**config.mk**
```make
export PLATFORM = ihp-sg13g2
export DESIGN_NAME = pc_tx_serialiser
export DESIGN_NICKNAME = d
export VERILOG_FILES = /design/src/rtl/pc_tx_serialiser.sv
export SDC_FILE = /design/constraint.sdc
export NUM_CORES = 1
export LEC_CHECK = 0
export BUFFER_PORTS_ARGS = -buffer_cell sg13g2_buf_2
export CORE_UTILIZATION = 34
export DETAILED_ROUTE_END_ITERATION = 16
export SKIP_LAST_GASP = 1
export SYNTH_ARGS = -nofsm -noshare
export SYNTH_HDL_FRONTEND = slang
export SYNTH_SLANG_ARGS = --single-unit
```
**constraint.sdc**
```tcl
create_clock -name i_clock -period 3.7 [get_ports i_clock]
set_clock_uncertainty 0.05 [all_clocks]
set_input_delay 0.555 -clock i_clock [delete_from_list [all_inputs] [get_ports i_clock]]
set_output_delay 0.555 -clock i_clock [all_outputs]
set_load 0.02 [all_outputs]
```
**src/rtl/pc_tx_serialiser.sv**
```systemverilog
// ---------------------------------------------------------------------------
// pc_tx_serialiser
//
// Splits one 32-bit word from the PC_TX FIFO into bytes and hands them to the
// UART transmitter one at a time. Each byte is issued with a one-cycle strobe,
// and the next byte waits for the UART completion pulse plus an optional gap.
//
// Parameters
//   MSB_FIRST      1: bits 31:24 go first, 0: bits 7:0 go first
//   BYTE_GAP_CLKS  idle clocks between a completion pulse and the next strobe
//   TERM_BYTE      delimiter value (exists only with TX_SERIALISER_TERM_EN)
//
// Build option
//   TX_SERIALISER_TERM_EN  append TERM_BYTE as a fifth byte after each word
//
// Ports
//   i_clock       system clock, rising edge
//   i_reset       asynchronous active-high reset
//   i_word_data   word to serialise, sampled on accept
//   i_word_valid  word present; accepted only while o_busy=0
//   o_busy        word in progress
//   o_tx_dv       one-cycle start strobe to the UART
//   o_tx_byte     byte to the UART, held from strobe until completion
//   i_tx_done     one-cycle UART completion pulse
//   o_word_done   one-cycle pulse when the last byte of a word completes
//   o_words_sent  completed word count, wraps at 16 bits
// ---------------------------------------------------------------------------
module pc_tx_serialiser #(
    parameter bit MSB_FIRST     = 1'b1,
    parameter int BYTE_GAP_CLKS = 0
`ifdef TX_SERIALISER_TERM_EN
    ,
    parameter logic [7:0] TERM_BYTE = 8'h0A
`endif
) (
    input  logic        i_clock,
    input  logic        i_reset,
    input  logic [31:0] i_word_data,
    input  logic        i_word_valid,
    output logic        o_busy,
    output logic        o_tx_dv,
    output logic [7:0]  o_tx_byte,
    input  logic        i_tx_done,
    output logic        o_word_done,
    output logic [15:0] o_words_sent
);

`ifdef TX_SERIALISER_TERM_EN
    localparam logic [2:0] LAST_IDX = 3'd4;
`else
    localparam logic [2:0] LAST_IDX = 3'd3;
`endif
    localparam logic [15:0] GAP_LOAD = 16'(BYTE_GAP_CLKS);

    typedef enum logic [1:0] {IDLE, SEND, WAIT, GAP} state_t;

    state_t      state_q, state_d;
    logic [31:0] shift_q, shift_d;
    logic [2:0]  idx_q, idx_d;
    logic [15:0] gap_q, gap_d;
    logic [15:0] words_sent_q, words_sent_d;
    logic [7:0]  byte_q, byte_d;
    logic        busy_q, dv_q, word_done_q, word_done_d;

    // Byte at the head of the shift register for the given index. The data
    // bytes are consumed from the head, so only the index of the terminator
    // matters here.
    function automatic logic [7:0] head_byte(input logic [31:0] sr, input logic [2:0] idx);
        logic [7:0] b;
        b = MSB_FIRST ? sr[31:24] : sr[7:0];
`ifdef TX_SERIALISER_TERM_EN
        if (idx == LAST_IDX) b = TERM_BYTE;
`else
        if (idx > LAST_IDX) b = 8'h00;
`endif
        return b;
    endfunction

    always_comb begin
        state_d      = state_q;
        shift_d      = shift_q;
        idx_d        = idx_q;
        gap_d        = gap_q;
        words_sent_d = words_sent_q;
        word_done_d  = 1'b0;
        case (state_q)
            IDLE: begin
                // A done pulse here is stale (e.g. after reset) and ignored.
                if (i_word_valid) begin
                    shift_d = i_word_data;
                    idx_d   = 3'd0;
                    state_d = SEND;
                end
            end
            SEND: state_d = WAIT;
            WAIT: begin
                if (i_tx_done) begin
                    if (idx_q == LAST_IDX) begin
                        word_done_d  = 1'b1;
                        words_sent_d = words_sent_q + 16'd1;
                        state_d      = IDLE;
                    end else begin
                        idx_d   = idx_q + 3'd1;
                        shift_d = MSB_FIRST ? {shift_q[23:0], 8'h00} : {8'h00, shift_q[31:8]};
                        if (GAP_LOAD == 16'd0) begin
                            state_d = SEND;
                        end else begin
                            gap_d   = GAP_LOAD;
                            state_d = GAP;
                        end
                    end
                end
            end
            GAP: begin
                // Loaded with N, leaves after N cycles in this state.
                gap_d = gap_q - 16'd1;
                if (gap_q == 16'd1) state_d = SEND;
            end
            default: state_d = IDLE;
        endcase

        // The byte register only loads when a strobe is about to go out, so it
        // stays frozen while the UART is shifting.
        byte_d = (state_d == SEND) ? head_byte(shift_d, idx_d) : byte_q;
    end

    always_ff @(posedge i_clock or posedge i_reset) begin
        if (i_reset) begin
            state_q      <= IDLE;
            shift_q      <= 32'h0;
            idx_q        <= 3'd0;
            gap_q        <= 16'h0;
            words_sent_q <= 16'h0;
            byte_q       <= 8'h00;
            busy_q       <= 1'b0;
            dv_q         <= 1'b0;
            word_done_q  <= 1'b0;
        end else begin
            state_q      <= state_d;
            shift_q      <= shift_d;
            idx_q        <= idx_d;
            gap_q        <= gap_d;
            words_sent_q <= words_sent_d;
            byte_q       <= byte_d;
            busy_q       <= (state_d != IDLE);
            dv_q         <= (state_d == SEND);
            word_done_q  <= word_done_d;
        end
    end

    assign o_busy       = busy_q;
    assign o_tx_dv      = dv_q;
    assign o_tx_byte    = byte_q;
    assign o_word_done  = word_done_q;
    assign o_words_sent = words_sent_q;

endmodule

```
**ihp-sg13g2_excerpts/config.mk**
```make
# From ihp-sg13g2/config.mk (excerpt)
# The design's config.mk overrides what is set with ?=.
export DONT_USE_CELLS += \
sg13g2_lgcp_1 \
sg13g2_sighold \
sg13g2_slgcp_1 \
sg13g2_dfrbp_2
export IO_PLACER_V ?= Metal2
export IO_PLACER_H ?= Metal3
export MIN_ROUTING_LAYER    ?= Metal2
export MAX_ROUTING_LAYER    ?= Metal5
```
**ihp-sg13g2_excerpts/tech.lef**
```lef
# From ihp-sg13g2/lef/sg13g2_tech.lef (excerpt)
LAYER Metal1
  TYPE ROUTING ;
  DIRECTION HORIZONTAL ;
  PITCH 0.42 ;
  WIDTH 0.16 ;
END Metal1
LAYER Metal2
  TYPE ROUTING ;
  DIRECTION VERTICAL ;
  PITCH 0.48 ;
  WIDTH 0.20 ;
END Metal2
LAYER Metal3
  TYPE ROUTING ;
  DIRECTION HORIZONTAL ;
  PITCH 0.42 ;
  WIDTH 0.20 ;
END Metal3
LAYER Metal4
  TYPE ROUTING ;
  DIRECTION VERTICAL ;
  PITCH 0.48 ;
  WIDTH 0.20 ;
END Metal4
LAYER Metal5
  TYPE ROUTING ;
  DIRECTION HORIZONTAL ;
  PITCH 0.42 ;
  WIDTH 0.20 ;
END Metal5
# From ihp-sg13g2/lef/sg13g2_stdcell.lef (excerpt)
SITE CoreSite
  CLASS CORE ;
  SIZE 0.48 BY 3.78 ;
END CoreSite
```
**ihp-sg13g2_excerpts/setRC.tcl**
```tcl
# From ihp-sg13g2/setRC.tcl (excerpt)
# Resistance in kohm and capacitance in pF, per um of wire. Final timing uses extracted values instead.
set_layer_rc -layer Metal2 -resistance 2.53519E-03 -capacitance 1.69121E-04
set_layer_rc -layer Metal3 -resistance 1.54329E-03 -capacitance 1.82832E-04
set_layer_rc -layer Metal4 -resistance 6.31424E-04 -capacitance 1.66454E-04
set_layer_rc -layer Metal5 -resistance 6.84051E-04 -capacitance 8.57431E-05
set_wire_rc -signal -resistance 2.07259E-03 -capacitance 1.73072E-04
set_wire_rc -clock -resistance 2.48603E-03 -capacitance 1.44812E-04
```
**ihp-sg13g2_excerpts/cells.lib**
```liberty
/* Parts of the Liberty data used for synthesis and timing (excerpt, values as in the source).
   Cells: for some kinds of gate, the type with the most instances after synthesis (run 1). Some
   cells of the worst setup path after layout (run 1) are included. Delay tables are given for some
   arcs of that path. Other cells, attributes and tables are omitted. */
/* ihp-sg13g2/lib/sg13g2_stdcell_typ_1p20V_25C.lib */
library (sg13g2_stdcell_typ_1p20V_25C) {
  delay_model : table_lookup;
  capacitive_load_unit (1,pf);
  leakage_power_unit : "1pW";
  time_unit : "1ns";
  voltage_unit : "1V";
  input_threshold_pct_fall : 50;
  input_threshold_pct_rise : 50;
  nom_temperature : 25;
  nom_voltage : 1.2;
  output_threshold_pct_fall : 50;
  output_threshold_pct_rise : 50;
  slew_lower_threshold_pct_fall : 20;
  slew_lower_threshold_pct_rise : 20;
  slew_upper_threshold_pct_fall : 80;
  slew_upper_threshold_pct_rise : 80;
  operating_conditions (sg13g2_stdcell_typ_1p20V_25C) {
    process : 1;
    temperature : 25;
    voltage : 1.2;
  }
  lu_table_template (TIMING_DELAY_7x7ds1) {
    variable_1 : input_net_transition;
    variable_2 : total_output_net_capacitance;
  }
  cell (sg13g2_a22oi_1) {
    area : 10.8486;
    cell_leakage_power : 138.865;
    pin (Y) {
      direction : "output";
      function : "!((A1*A2)+(B1*B2))";
      max_capacitance : 0.3;
    }
    pin (A1) {
      direction : "input";
      capacitance : 0.00310361;
    }
    pin (A2) {
      direction : "input";
      capacitance : 0.00309569;
    }
    pin (B1) {
      direction : "input";
      capacitance : 0.00303787;
    }
    pin (B2) {
      direction : "input";
      capacitance : 0.00301539;
    }
  }
  cell (sg13g2_buf_1) {
    area : 7.2576;
    pin (X) {
      direction : "output";
      function : "A";
      max_capacitance : 0.3;
      timing () {
        related_pin : "A";
        timing_sense : positive_unate;
        timing_type : combinational;
        cell_rise (TIMING_DELAY_7x7ds1) {
          index_1 ("0.0186, 0.0966, 0.174, 0.3294, 0.6408, 1.263, 2.5074");
          index_2 ("0.001, 0.0234, 0.039, 0.0648, 0.108, 0.18, 0.3");
          values ( \
            "0.0497009, 0.115315, 0.158891, 0.230819, 0.350969, 0.551218, 0.884669", \
            "0.0829743, 0.149228, 0.192875, 0.26469, 0.385024, 0.585176, 0.91895", \
            "0.103788, 0.170779, 0.214343, 0.286279, 0.406452, 0.606907, 0.940268", \
            "0.132908, 0.202704, 0.246186, 0.317797, 0.437829, 0.63809, 0.971759", \
            "0.172056, 0.249008, 0.292117, 0.363637, 0.483223, 0.683356, 1.01661", \
            "0.224761, 0.315172, 0.358203, 0.429152, 0.5489, 0.747993, 1.08054", \
            "0.295565, 0.406667, 0.45348, 0.525325, 0.64542, 0.845755, 1.1786" \
          );
        }
      }
    }
    pin (A) {
      direction : "input";
      capacitance : 0.00226339;
    }
  }
  cell (sg13g2_dfrbpq_1) {
    area : 48.9888;
    cell_leakage_power : 510.516;
    pin (Q) {
      direction : "output";
      function : "IQ";
      max_capacitance : 0.3;
    }
    pin (CLK) {
      direction : "input";
      capacitance : 0.00276968;
    }
    pin (D) {
      direction : "input";
      capacitance : 0.00141962;
    }
    pin (RESET_B) {
      direction : "input";
      capacitance : 0.00508666;
    }
    ff (IQ,IQN) {
      clear : "RESET_B'";
      clocked_on : "CLK";
      next_state : "D";
    }
  }
  cell (sg13g2_mux2_1) {
    area : 18.144;
    pin (X) {
      direction : "output";
      function : "(!S*A0)+(S*A1)";
      max_capacitance : 0.3;
      timing () {
        related_pin : "A1";
        timing_sense : positive_unate;
        timing_type : combinational;
        cell_rise (TIMING_DELAY_7x7ds1) {
          index_1 ("0.0186, 0.0966, 0.174, 0.3294, 0.6408, 1.263, 2.5074");
          index_2 ("0.001, 0.0234, 0.039, 0.0648, 0.108, 0.18, 0.3");
          values ( \
            "0.0739772, 0.147182, 0.190821, 0.262339, 0.381917, 0.58114, 0.91278", \
            "0.10688, 0.181721, 0.225516, 0.297168, 0.416751, 0.61599, 0.948034", \
            "0.128941, 0.206308, 0.25024, 0.32202, 0.441679, 0.640791, 0.972701", \
            "0.160148, 0.242939, 0.28699, 0.358847, 0.478802, 0.678058, 1.00997", \
            "0.203497, 0.297555, 0.341776, 0.413615, 0.533619, 0.732956, 1.0646", \
            "0.258935, 0.371554, 0.417337, 0.490087, 0.608886, 0.808814, 1.13903", \
            "0.327581, 0.465905, 0.518083, 0.59248, 0.712915, 0.912528, 1.24421" \
          );
        }
      }
    }
    pin (A0) {
      direction : "input";
      capacitance : 0.00278055;
    }
    pin (A1) {
      direction : "input";
      capacitance : 0.00288461;
    }
    pin (S) {
      direction : "input";
      capacitance : 0.00505031;
    }
  }
  cell (sg13g2_nand2_1) {
    area : 7.2576;
    cell_leakage_power : 81.2456;
    pin (Y) {
      direction : "output";
      function : "!(A*B)";
      max_capacitance : 0.3;
    }
    pin (A) {
      direction : "input";
      capacitance : 0.00288593;
    }
    pin (B) {
      direction : "input";
      capacitance : 0.00297812;
    }
  }
  cell (sg13g2_nand3b_1) {
    area : 12.7008;
    pin (Y) {
      direction : "output";
      function : "!(!A_N*B*C)";
      max_capacitance : 0.3;
      timing () {
        related_pin : "B";
        timing_sense : negative_unate;
        timing_type : combinational;
        cell_fall (TIMING_DELAY_7x7ds1) {
          index_1 ("0.0186, 0.0966, 0.174, 0.3294, 0.6408, 1.263, 2.5074");
          index_2 ("0.001, 0.0234, 0.039, 0.0648, 0.108, 0.18, 0.3");
          values ( \
            "0.0562315, 0.19242, 0.285745, 0.439816, 0.697499, 1.12695, 1.84265", \
            "0.0810279, 0.225939, 0.319727, 0.47418, 0.73225, 1.16213, 1.87851", \
            "0.0980159, 0.25704, 0.352557, 0.507577, 0.765987, 1.19567, 1.91296", \
            "0.121287, 0.31072, 0.413477, 0.572987, 0.832639, 1.26295, 1.97972", \
            "0.153734, 0.397579, 0.516569, 0.692803, 0.964421, 1.39853, 2.11516", \
            "0.200712, 0.527741, 0.677613, 0.888549, 1.195, 1.65775, 2.38904", \
            "0.271947, 0.712413, 0.913553, 1.18291, 1.56147, 2.09513, 2.89043" \
          );
        }
      }
    }
    pin (A_N) {
      direction : "input";
      capacitance : 0.00222256;
    }
    pin (B) {
      direction : "input";
      capacitance : 0.00297309;
    }
    pin (C) {
      direction : "input";
      capacitance : 0.00298984;
    }
  }
}
```
After elaboration in Yosys (flattened, before gate mapping):

Cells that the tools add are included.

* memories kept: 0
* RAM bits: 0
* memory bits (read-only): 0
* latch bits: 0
* flip-flop bits (word level): 80
* input port bits: 36

* bitwise logic cells: 0
* multiplexer cells: 17
* divide/modulo/power cells: 0
* magnitude comparators: 1
* shifts and indexed selects: 0
* reduce and logical (&&, ||, !) cells: 5
* add/sub/neg operators: 3
* equal/unequal tests: 9
* multiply operators: 0

Operators with widths (count)
* $mux W32: 3
* $pmux W32 S2: 1
* $add A16 B1 Y16 const B: 1
* $eq A16 B1 Y1 const B: 1
* $sub A16 B1 Y16 const B: 1
* $mux W3: 3
* $mux W8: 1
* $pmux W2 S4: 1
* $mux W2: 3
* $ne A2 B2 Y1 const B: 3
* $pmux W3 S2: 1
* $eq A2 B1 Y1 const B: 2
* $eq A2 B2 Y1 const B: 2
* $mux W1: 4
* $reduce_and A4 Y1: 1
* $reduce_bool A2 Y1: 2
* $add A3 B1 Y3 const B: 1
* $eq A3 B2 Y1 const B: 1
* $gt A3 B2 Y1 const B: 1
* $reduce_and A3 Y1: 1
* $logic_not A2 Y1: 1

Logic depth before layout (Yosys ltp):

Gate-level depths: netlist (run 1).

* depth after elaboration: 6
* depth in mapped cells: 8

Worst setup path after synthesis (run 1):

Ideal clock, no wire load.

* path type: input-to-reg
* from: input i_tx_done
* to: register words_sent_q[15] (netlist: o_words_sent[15])
* stages on the path: 6
* data required time: 3.526 ns
* setup time: 0.124 ns
* data arrival time: 1.438 ns
* setup slack: 2.088 ns
* path buffers: 1
* cell sequence: nand3b_1 > nor4_2 > and3_1 > buf_8 > nand4_1 > xnor2_1

* cells in the longest elaborated chain, start to end: 1

RTL lines
* from (decl): line 43 `input logic i_tx_done,`
* $reduce_and A3 Y1 (no source line)
* to (signal assigned): line 143 `words_sent_q <= words_sent_d;`
* to (decl): line 61 `logic [15:0] words_sent_q, words_sent_d;`

No other way between the ends.
A chain may end at the register's enable or synchronous reset.

Worst setup path after layout (run 1):

* from: input i_tx_done
* to: register byte_q[0] (netlist: o_tx_byte[0])

* cells in the longest elaborated chain, start to end: 4
* elaborated cells between the ends (all ways): 9
* classes of those cells: order compare (1); eq/ne (1); mux (7)

RTL lines
* $mux W3: line 97 `if (i_tx_done) begin`
* $pmux W3 S2: line 86 `case (state_q)`
* $gt A3 B2 Y1: line 74 `if (idx > LAST_IDX) b = 8'h00;`
* $mux W8: line 74
* to (signal assigned): line 144 `byte_q <= byte_d;`
* to (decl): line 62 `logic [7:0] byte_q, byte_d;`

Several ways; a longest one is shown, not always the timed one. The select of a mux whose other input is x is not followed.

Cells and area after synthesis (run 1), for the excerpt's cell types:

Instances and area
* dfrbpq_1: count 80, total area 3919.1 µm²
* nand2_1: count 68, total area 493.5 µm²
* a22oi_1: count 24, total area 260.4 µm²
* nand3b_1: count 11, total area 139.7 µm²
* mux2_1: count 9, total area 163.3 µm²
* buf_1: count 9, total area 65.3 µm²
* other types (23): count 123, total area 1335.4 µm²
* total: count 324, total area 6376.7 µm²

Cell delays on the worst setup path of the routed design (run 1):

Loads are pin plus wire capacitance. Wire resistance can move a delay away from a plain table lookup.

* path type: input-to-reg
* arrival at the input port: 0.5550 ns

Arc by arc
* buf_2: arc A -> X, edge in and out rise -> rise, input wire delay 0.0001 ns, slew at the input 0.0001 ns, output load 0.0327 pF, cell delay 0.0950 ns
* nand3b_1: arc B -> Y, edge in and out rise -> fall, input wire delay 0.0009 ns, slew at the input 0.0753 ns, output load 0.0197 pF, cell delay 0.1930 ns
* nor2b_1: arc A -> Y, edge in and out fall -> rise, input wire delay 0.0001 ns, slew at the input 0.1847 ns, output load 0.0232 pF, cell delay 0.2393 ns
* buf_1: arc A -> X, edge in and out rise -> rise, input wire delay 0.0004 ns, slew at the input 0.2185 ns, output load 0.0389 pF, cell delay 0.2228 ns
* buf_1: arc A -> X, edge in and out rise -> rise, input wire delay 0.0007 ns, slew at the input 0.1644 ns, output load 0.0328 pF, cell delay 0.1942 ns
* buf_1: arc A -> X, edge in and out rise -> rise, input wire delay 0.0003 ns, slew at the input 0.1397 ns, output load 0.0361 pF, cell delay 0.1963 ns
* a22oi_1: arc B1 -> Y, edge in and out rise -> fall, input wire delay 0.0006 ns, slew at the input 0.1527 ns, output load 0.0081 pF, cell delay 0.1132 ns
* a21oi_1: arc A1 -> Y, edge in and out fall -> rise, input wire delay 0.0001 ns, slew at the input 0.0834 ns, output load 0.0047 pF, cell delay 0.0911 ns
* mux2_1: arc A1 -> X, edge in and out rise -> rise, input wire delay 0.0000 ns, slew at the input 0.0743 ns, output load 0.0024 pF, cell delay 0.1020 ns

* data arrival time: 2.0051 ns
* data required time: 3.8656 ns
* setup slack: 1.8605 ns

==> run metrics, run 1 <==
post-synthesis sequential area ratio 61.5%; Hold Path End o_words_sent[15]$_DFFE_PP0P_; largest cells by area after synthesis dfrbpq_1, nand2_1, a22oi_1, xnor2_1, xor2_1; first-pass GRT wire length 17,300 µm; Final min period 1.84 ns; synth unique cells 29; final worst-path cycle share 49.7%; worst vdd ir 7.79 mV; critical path required time 3.87 ns; failing checks max-fanout violations; CP endpoint kind flop; FMAX 0.544 GHz; Area growth, synth to finish 16.5%; layout cell share with drive strength beyond 1 19.2%; via count 2,548; Syn. warnings 1; CP Class input port to flop; Horiz. Die Dim 172 µm; MaxCap Viol Count 0; Synth top area share 61.5%; Final ANT Viol Nets 0; # setup viols final 0; Synth Register Bits 80; DP HPWL 8570 µm; # diodes 0; R2R setup slack 1.94 ns; row cnt 35; total CTS buffers 17; final WL 10,900 µm; largest net degree at the start of global routing 17; vias in the first global route 2,803; hold wc startpoint o_words_sent[15]$_DFFE_PP0P_; total grt overflow 0; core region area 0.0180 mm²; sequential share of power 61.2%; max-fanout violation count 1; Initial Util 35.4%; Clk pwr share 19.3%; power density cells 376 mW/mm²; Arr. time, crit path 2.01 ns; Reg-to-Reg Start state_q[1]$_DFF_PP0_; Gate power share 19.5%; startpoint types input port; Mapped Nets 360; root buf cell buf_4; Synth Cell Area 0.00638 mm²; R2R depth 8; status complete, but fails checks; Initial DRT Pass Iterations 4; # resized after CTS 0; post-CTS setup buffer count 0; Clk pin slew, worst setup/hold paths 0.03 ns; Final #Nets 460; Hold Slack 0.229 ns; actual slew at the worst max-slew pin 0.323 ns; Internal 0.00217 W; Slew headroom 87.1%; area leader, netlist dfrbpq_1; clk sinks 80; CTS tree built; Clock Latency Late Sink 0.33 ns; die area 0.0296 mm²; vias per cell 6.04; Pwr Total 0.00279 W; PortBufs 62; DRC errors left 0; Max clock buf depth 2; endpoints failing hold 0; Syn Area/Cell 19.7 µm²; initial drt markers 117; Min-Delay Path Class flop to flop; P_leak 700 nW; hold path cells 1; prevailing post-synth register cell dfrbpq_1; Final Wtd Congestion 0.556; RSZ-0062 raised after global routing no; Final Max Tran Viols 0; antenna violations before repair 0; R2R Path End o_tx_byte[0]$_DFFE_PP0P_; cts hold-fix bufs 0; CTS H-tree lvls 4; height of the die 172 µm; Syn Inst Count 324; Psw 0.000624 W; switching portion of total power 22.3%; WL/cell 25.8 µm; # Taps 0; GR Util All Layers 5.29%; setup_tns 0 ns; Max Fanout on Critical Path 8; IO Pins 63
[power groups by stage]
stage / clock network [W] / registers, W / logic, W
final: 0.000540 / 0.00171 / 0.000545
after global routing: 0.000590 / 0.00173 / 0.000614
after CTS: 0.000552 / 0.00171 / 0.000550
after detailed placement: 0 / 0.00172 / 0.000548
after global placement: 0 / 0.00172 / 0.000536
after floorplan: 0 / 0.00172 / 0.000388
[synth_stat cells, types with 4 or more instances]
cell type / n
a21oi_1: 13
a22oi_1: 24
buf_1: 9
dfrbpq_1: 80
inv_1: 5
mux2_1: 9
nand2_1: 68
nand2b_1: 5
nand3_1: 9
nand3b_1: 11
nor2_1: 11
nor2b_1: 9
nor4_1: 4
o21ai_1: 12
xnor2_1: 17
xor2_1: 13
[worst max-delay path by stage]
stage          startpoint                  endpoint  slack [ns]
2_1_floorplan     i_reset      gap_q[0]$_DFFE_PP0P_        1.50
3_3_place_gp    i_tx_done  o_tx_byte[6]$_DFFE_PP0P_        1.59
3_5_place_dp    i_tx_done  o_tx_byte[0]$_DFFE_PP0P_        1.52
4_1_cts         i_tx_done  o_tx_byte[7]$_DFFE_PP0P_        1.87
5_1_grt         i_tx_done  o_tx_byte[7]$_DFFE_PP0P_        1.72
6_report        i_tx_done  o_tx_byte[0]$_DFFE_PP0P_        1.86
[cell usage in the layout (no fill, tap or decap), drive strengths merged, types with 11 or more instances in the layout]
master / netlist / layout
dfrbpq: 80 / 80
o21ai: 12 / 12
nor2: 11 / 11
a22oi: 24 / 24
nand3b: 11 / 11
nand2: 69 / 69
xor2: 13 / 13
a21oi: 13 / 13
buf: 14 / 112
xnor2: 17 / 17
[cell type report]
cell class / count / area (µm²)
fillers: 1109 / 10600
flip-flops and latches: 80 / 3920
multi-input cells: 225 / 2290
clock buffers: 17 / 392
inverters: 5 / 27.2
repair buffers: 95 / 802
[logic make-up (layout without fill, tap and decap cells)]
| logic type | count (synthesis) | count (layout) | share of synthesized area (%) |
|---|---|---|---|
| compound gates | 52 | 52 | 8.32 |
| xor+xnor | 30 | 30 | 6.83 |
| buf+inv | 19 | 117 | 2.62 |
| flops | 80 | 80 | 61.5 |
| mux | 9 | 9 | 2.56 |
| simple gates | 134 | 134 | 18.2 |
[through the flow]
step | utilization (%) | cell area [µm²] | instances | setup WS [ns]
global placement | 39.0 | 7040 | 405 | 1.59
detailed placement | 39.0 | 7040 | 405 | 1.52
CTS | 41.2 | 7430 | 422 | 1.87
floorplan | - | 6380 | 324 | 1.50
global route | 41.2 | 7430 | 422 | 1.72
finish | 41.2 | 7430 | 422 | 1.86
[routing by layer]
metal,vias up,global-route usage (%),part of all wire (%),routed length [µm]
Metal1,1372,-,-,-
Metal2,1153,12.2,49,5370
Metal3,23,9.25,50,5480
Metal4,0,0,0.47,51
Metal5,-,0,0,0
[sequential cells by signal, summed over array words and instances (netlist names)]
register      flops
shift_q          32
gap_q            16
o_words_sent     16
o_tx_byte         8
idx_q             3
state_q           2
o_busy            1
o_tx_dv           1
o_word_done       1
[critical path, stage by stage]
cell	delay, ns
buf_2	0.09
nand3b_1	0.19
nor2b_1	0.24
buf_1	0.22
buf_1	0.19
buf_1	0.20
a22oi_1	0.11
a21oi_1	0.09
mux2_1	0.10
(Power assumes the default switching activity.)
==> run 2: changes to the inputs <==
==> constraint.sdc (replaced) <==
create_clock -name i_clock -period 1.5 [get_ports i_clock]
set_clock_uncertainty 0.05 [all_clocks]
set_input_delay 0.225 -clock i_clock [delete_from_list [all_inputs] [get_ports i_clock]]
set_output_delay 0.225 -clock i_clock [all_outputs]
set_load 0.02 [all_outputs]
==> run 2 against run 1 <==
Effect of this change: the flow still finishes with violations (max-fanout violations); first-iteration DRC count shrank 8.5%; critical endpoint is now o_tx_byte[5]$_DFFE_PP0P_; highest routed layer unchanged; critical path depth shrank 3; sequential share of layout area shrank 1.8 points; largest cell class unchanged; global-route usage is essentially flat; register-to-register slack lost 1.8 ns; combinational power grew to 2.6 times the previous value; final area grew 3.6%; worst hold slack lost 0.19 ns.
==> run metrics, run 2 (same netlist as run 1, synthesis figures left out) <==
initial drt markers 107 (was 117); setup_tns 0 ns (unchanged); Clk pin slew, worst setup/hold paths 0.03 ns (about the same); die area 0.0296 mm² (unchanged); Horiz. Die Dim 172 µm (unchanged); Final ANT Viol Nets 0 (unchanged); Max clock buf depth 2 (unchanged); Initial Util 35.4% (unchanged); WL/cell 24.9 µm (was 25.8 µm); MaxCap Viol Count 0 (unchanged); CP endpoint kind flop (unchanged); CP Class flop to flop (was input port to flop); Max Fanout on Critical Path 6 (was 8); Final min period 1.37 ns; IO Pins 63 (unchanged); Area growth, synth to finish 20.7% (was 16.5%); DRC errors left 0 (unchanged); CTS tree built (unchanged); # Taps 0 (unchanged); GR Util All Layers 5.29% (about the same); Final Wtd Congestion 0.555 (was 0.556); post-CTS setup buffer count 0 (unchanged); vias in the first global route 2,857 (was 2,803); CTS H-tree lvls 4 (unchanged); largest stage delay on the critical path 0.20 ns (was 0.24 ns); Final Max Tran Viols 0 (unchanged); Buf/Inv on CP 1 (was 4); Pwr Total 0.00694 W (was 0.00279 W); worst vdd ir 5.49 mV (was 7.79 mV); Routed Metal4 length 102 µm (was 51 µm); # setup viols final 0 (unchanged); failing checks max-fanout violations (unchanged); CP Cell Sequence or3_1 -> or4_1 -> o21ai_1 -> nor2b_1 -> buf_1 -> mux2_1 (was buf_2 -> nand3b_1 -> nor2b_1 -> buf_1 -> buf_1 -> buf_1 -> a22oi_1 -> a21oi_1 -> mux2_1); row cnt 35 (unchanged); RSZ-0062 raised after global routing no (unchanged); # resized after CTS 0 (unchanged); Clock Latency Late Sink 0.33 ns (about the same); total CTS buffers 17 (unchanged); Final #Nets 483 (was 460); final worst-path cycle share 91.1%; Hold Slack 0.0417 ns (was 0.229 ns); endpoints failing hold 0 (unchanged); status complete, but fails checks (unchanged); Top delay family on crit path simple AND/OR/NAND/NOR gates (was buffers and inverters); DP HPWL 8590 µm (was 8570 µm); Min-Delay Path Class input port to flop (was flop to flop); critical path required time 1.67 ns (was 3.87 ns); routed wl Metal3 5450 µm (was 5480 µm); wl on Metal2 5510 µm (was 5370 µm); root buf cell buf_4 (unchanged); PortBufs 62 (unchanged); max-fanout violation count 1 (unchanged); hold path cells 3 (was 1); max FFs per register 32 (unchanged); # diodes 0 (unchanged); startpoint types flop (was input port); P_leak 694 nW (was 700 nW); Arr. time, crit path 1.53 ns (was 2.01 ns); clk sinks 80 (unchanged); height of the die 172 µm (unchanged); total grt overflow 0 (unchanged); vias per cell 5.81 (was 6.04); largest reg by FF count shift_q (unchanged); actual slew at the worst max-slew pin 0.239 ns (was 0.323 ns); final WL 11,100 µm (was 10,900 µm); FMAX 0.732 GHz; cts hold-fix bufs 7 (was 0); critical path's slowest cell dfrbpq_1 (was nor2b_1); core region area 0.0180 mm² (unchanged); commonest non-fill, non-tap cell in the layout dfrbpq_1 (unchanged); layout cell share with drive strength beyond 1 19.8% (was 19.2%); antenna violations before repair 0 (unchanged); R2R depth 6 (was 8); first-pass GRT wire length 17,700 µm (was 17,300 µm); Initial DRT Pass Iterations 4 (unchanged); largest net degree at the start of global routing 17 (unchanged); via count 2,584 (was 2,548); most frequent cells in the layout dfrbpq_1, nand2_1, buf_2 (unchanged); power density cells 902 mW/mm² (was 376 mW/mm²); CP Depth 6 (was 9); Slew headroom 90.5% (was 87.1%)
## run 2: cell types whose count changed in the layout (fill, tap and decap cells not counted)
| cell | previous run | this run |
|---|---|---|
| buf_1 | 33 | 42 |
| buf_8 | 16 | 17 |
| inv_1 | 5 | 4 |
| buf_2 | 62 | 67 |
| inv_2 | 0 | 1 |
| dlygate4sd3_1 | 0 | 8 |
## run 2: final timing paths
check                                 startpoint                        to  slack [ns]
max                        gap_q[10]$_DFFE_PP0P_  o_tx_byte[5]$_DFFE_PP0P_        0.13
min                              i_word_data[20]   shift_q[20]$_DFFE_PP0P_        0.04
max reg2reg                gap_q[10]$_DFFE_PP0P_  o_tx_byte[5]$_DFFE_PP0P_        0.13
min reg2reg                gap_q[12]$_DFFE_PP0P_     gap_q[12]$_DFFE_PP0P_        0.23
max in group asynchronous                i_reset    shift_q[9]$_DFFE_PP0P_        0.76
min in group asynchronous                i_reset     gap_q[10]$_DFFE_PP0P_        0.12
## run 2: power breakdown
group	internal, W	total (W)	switching (W)
Sequential	0.00392	0.00421	0.000295
Combinational	0.000674	0.00140	0.000729
Clock	0.000802	0.00133	0.000522
## run 2: stage by stage
stage | area, µm² | instances | setup WS (ns) | util, %
finish | 7700 | 445 | 0.134 | 42.7
global route | 7700 | 445 | 0.00602 | 42.7
CTS | 7680 | 444 | 0.110 | 42.6
detailed placement | 7180 | 420 | 0.0516 | 39.8
global placement | 7170 | 419 | 0.104 | 39.7
floorplan | 6380 | 324 | 0.168 | -
## run 2: worst min-delay path, cell delays in order
cell and delay (ns):
buf_2 0.05, a22oi_1 0.06, nand2_1 0.03
## run 2: layout make-up
cell class                 instances  area (µm²)
fill                            1072       10300
timing repair buffer             118        1070
multi-input combinational        225        2290
sequential                        80        3920
clock buffer                      17         392
inverter                           5        29.0
## run 2: routing by layer
metal	global-route usage, %	part of all wire [%]	vias up
Metal2	12.1	50	1127
Metal5	0	0	-
Metal3	9.36	49	27
Metal1	-	-	1430
Metal4	0	0.92	0
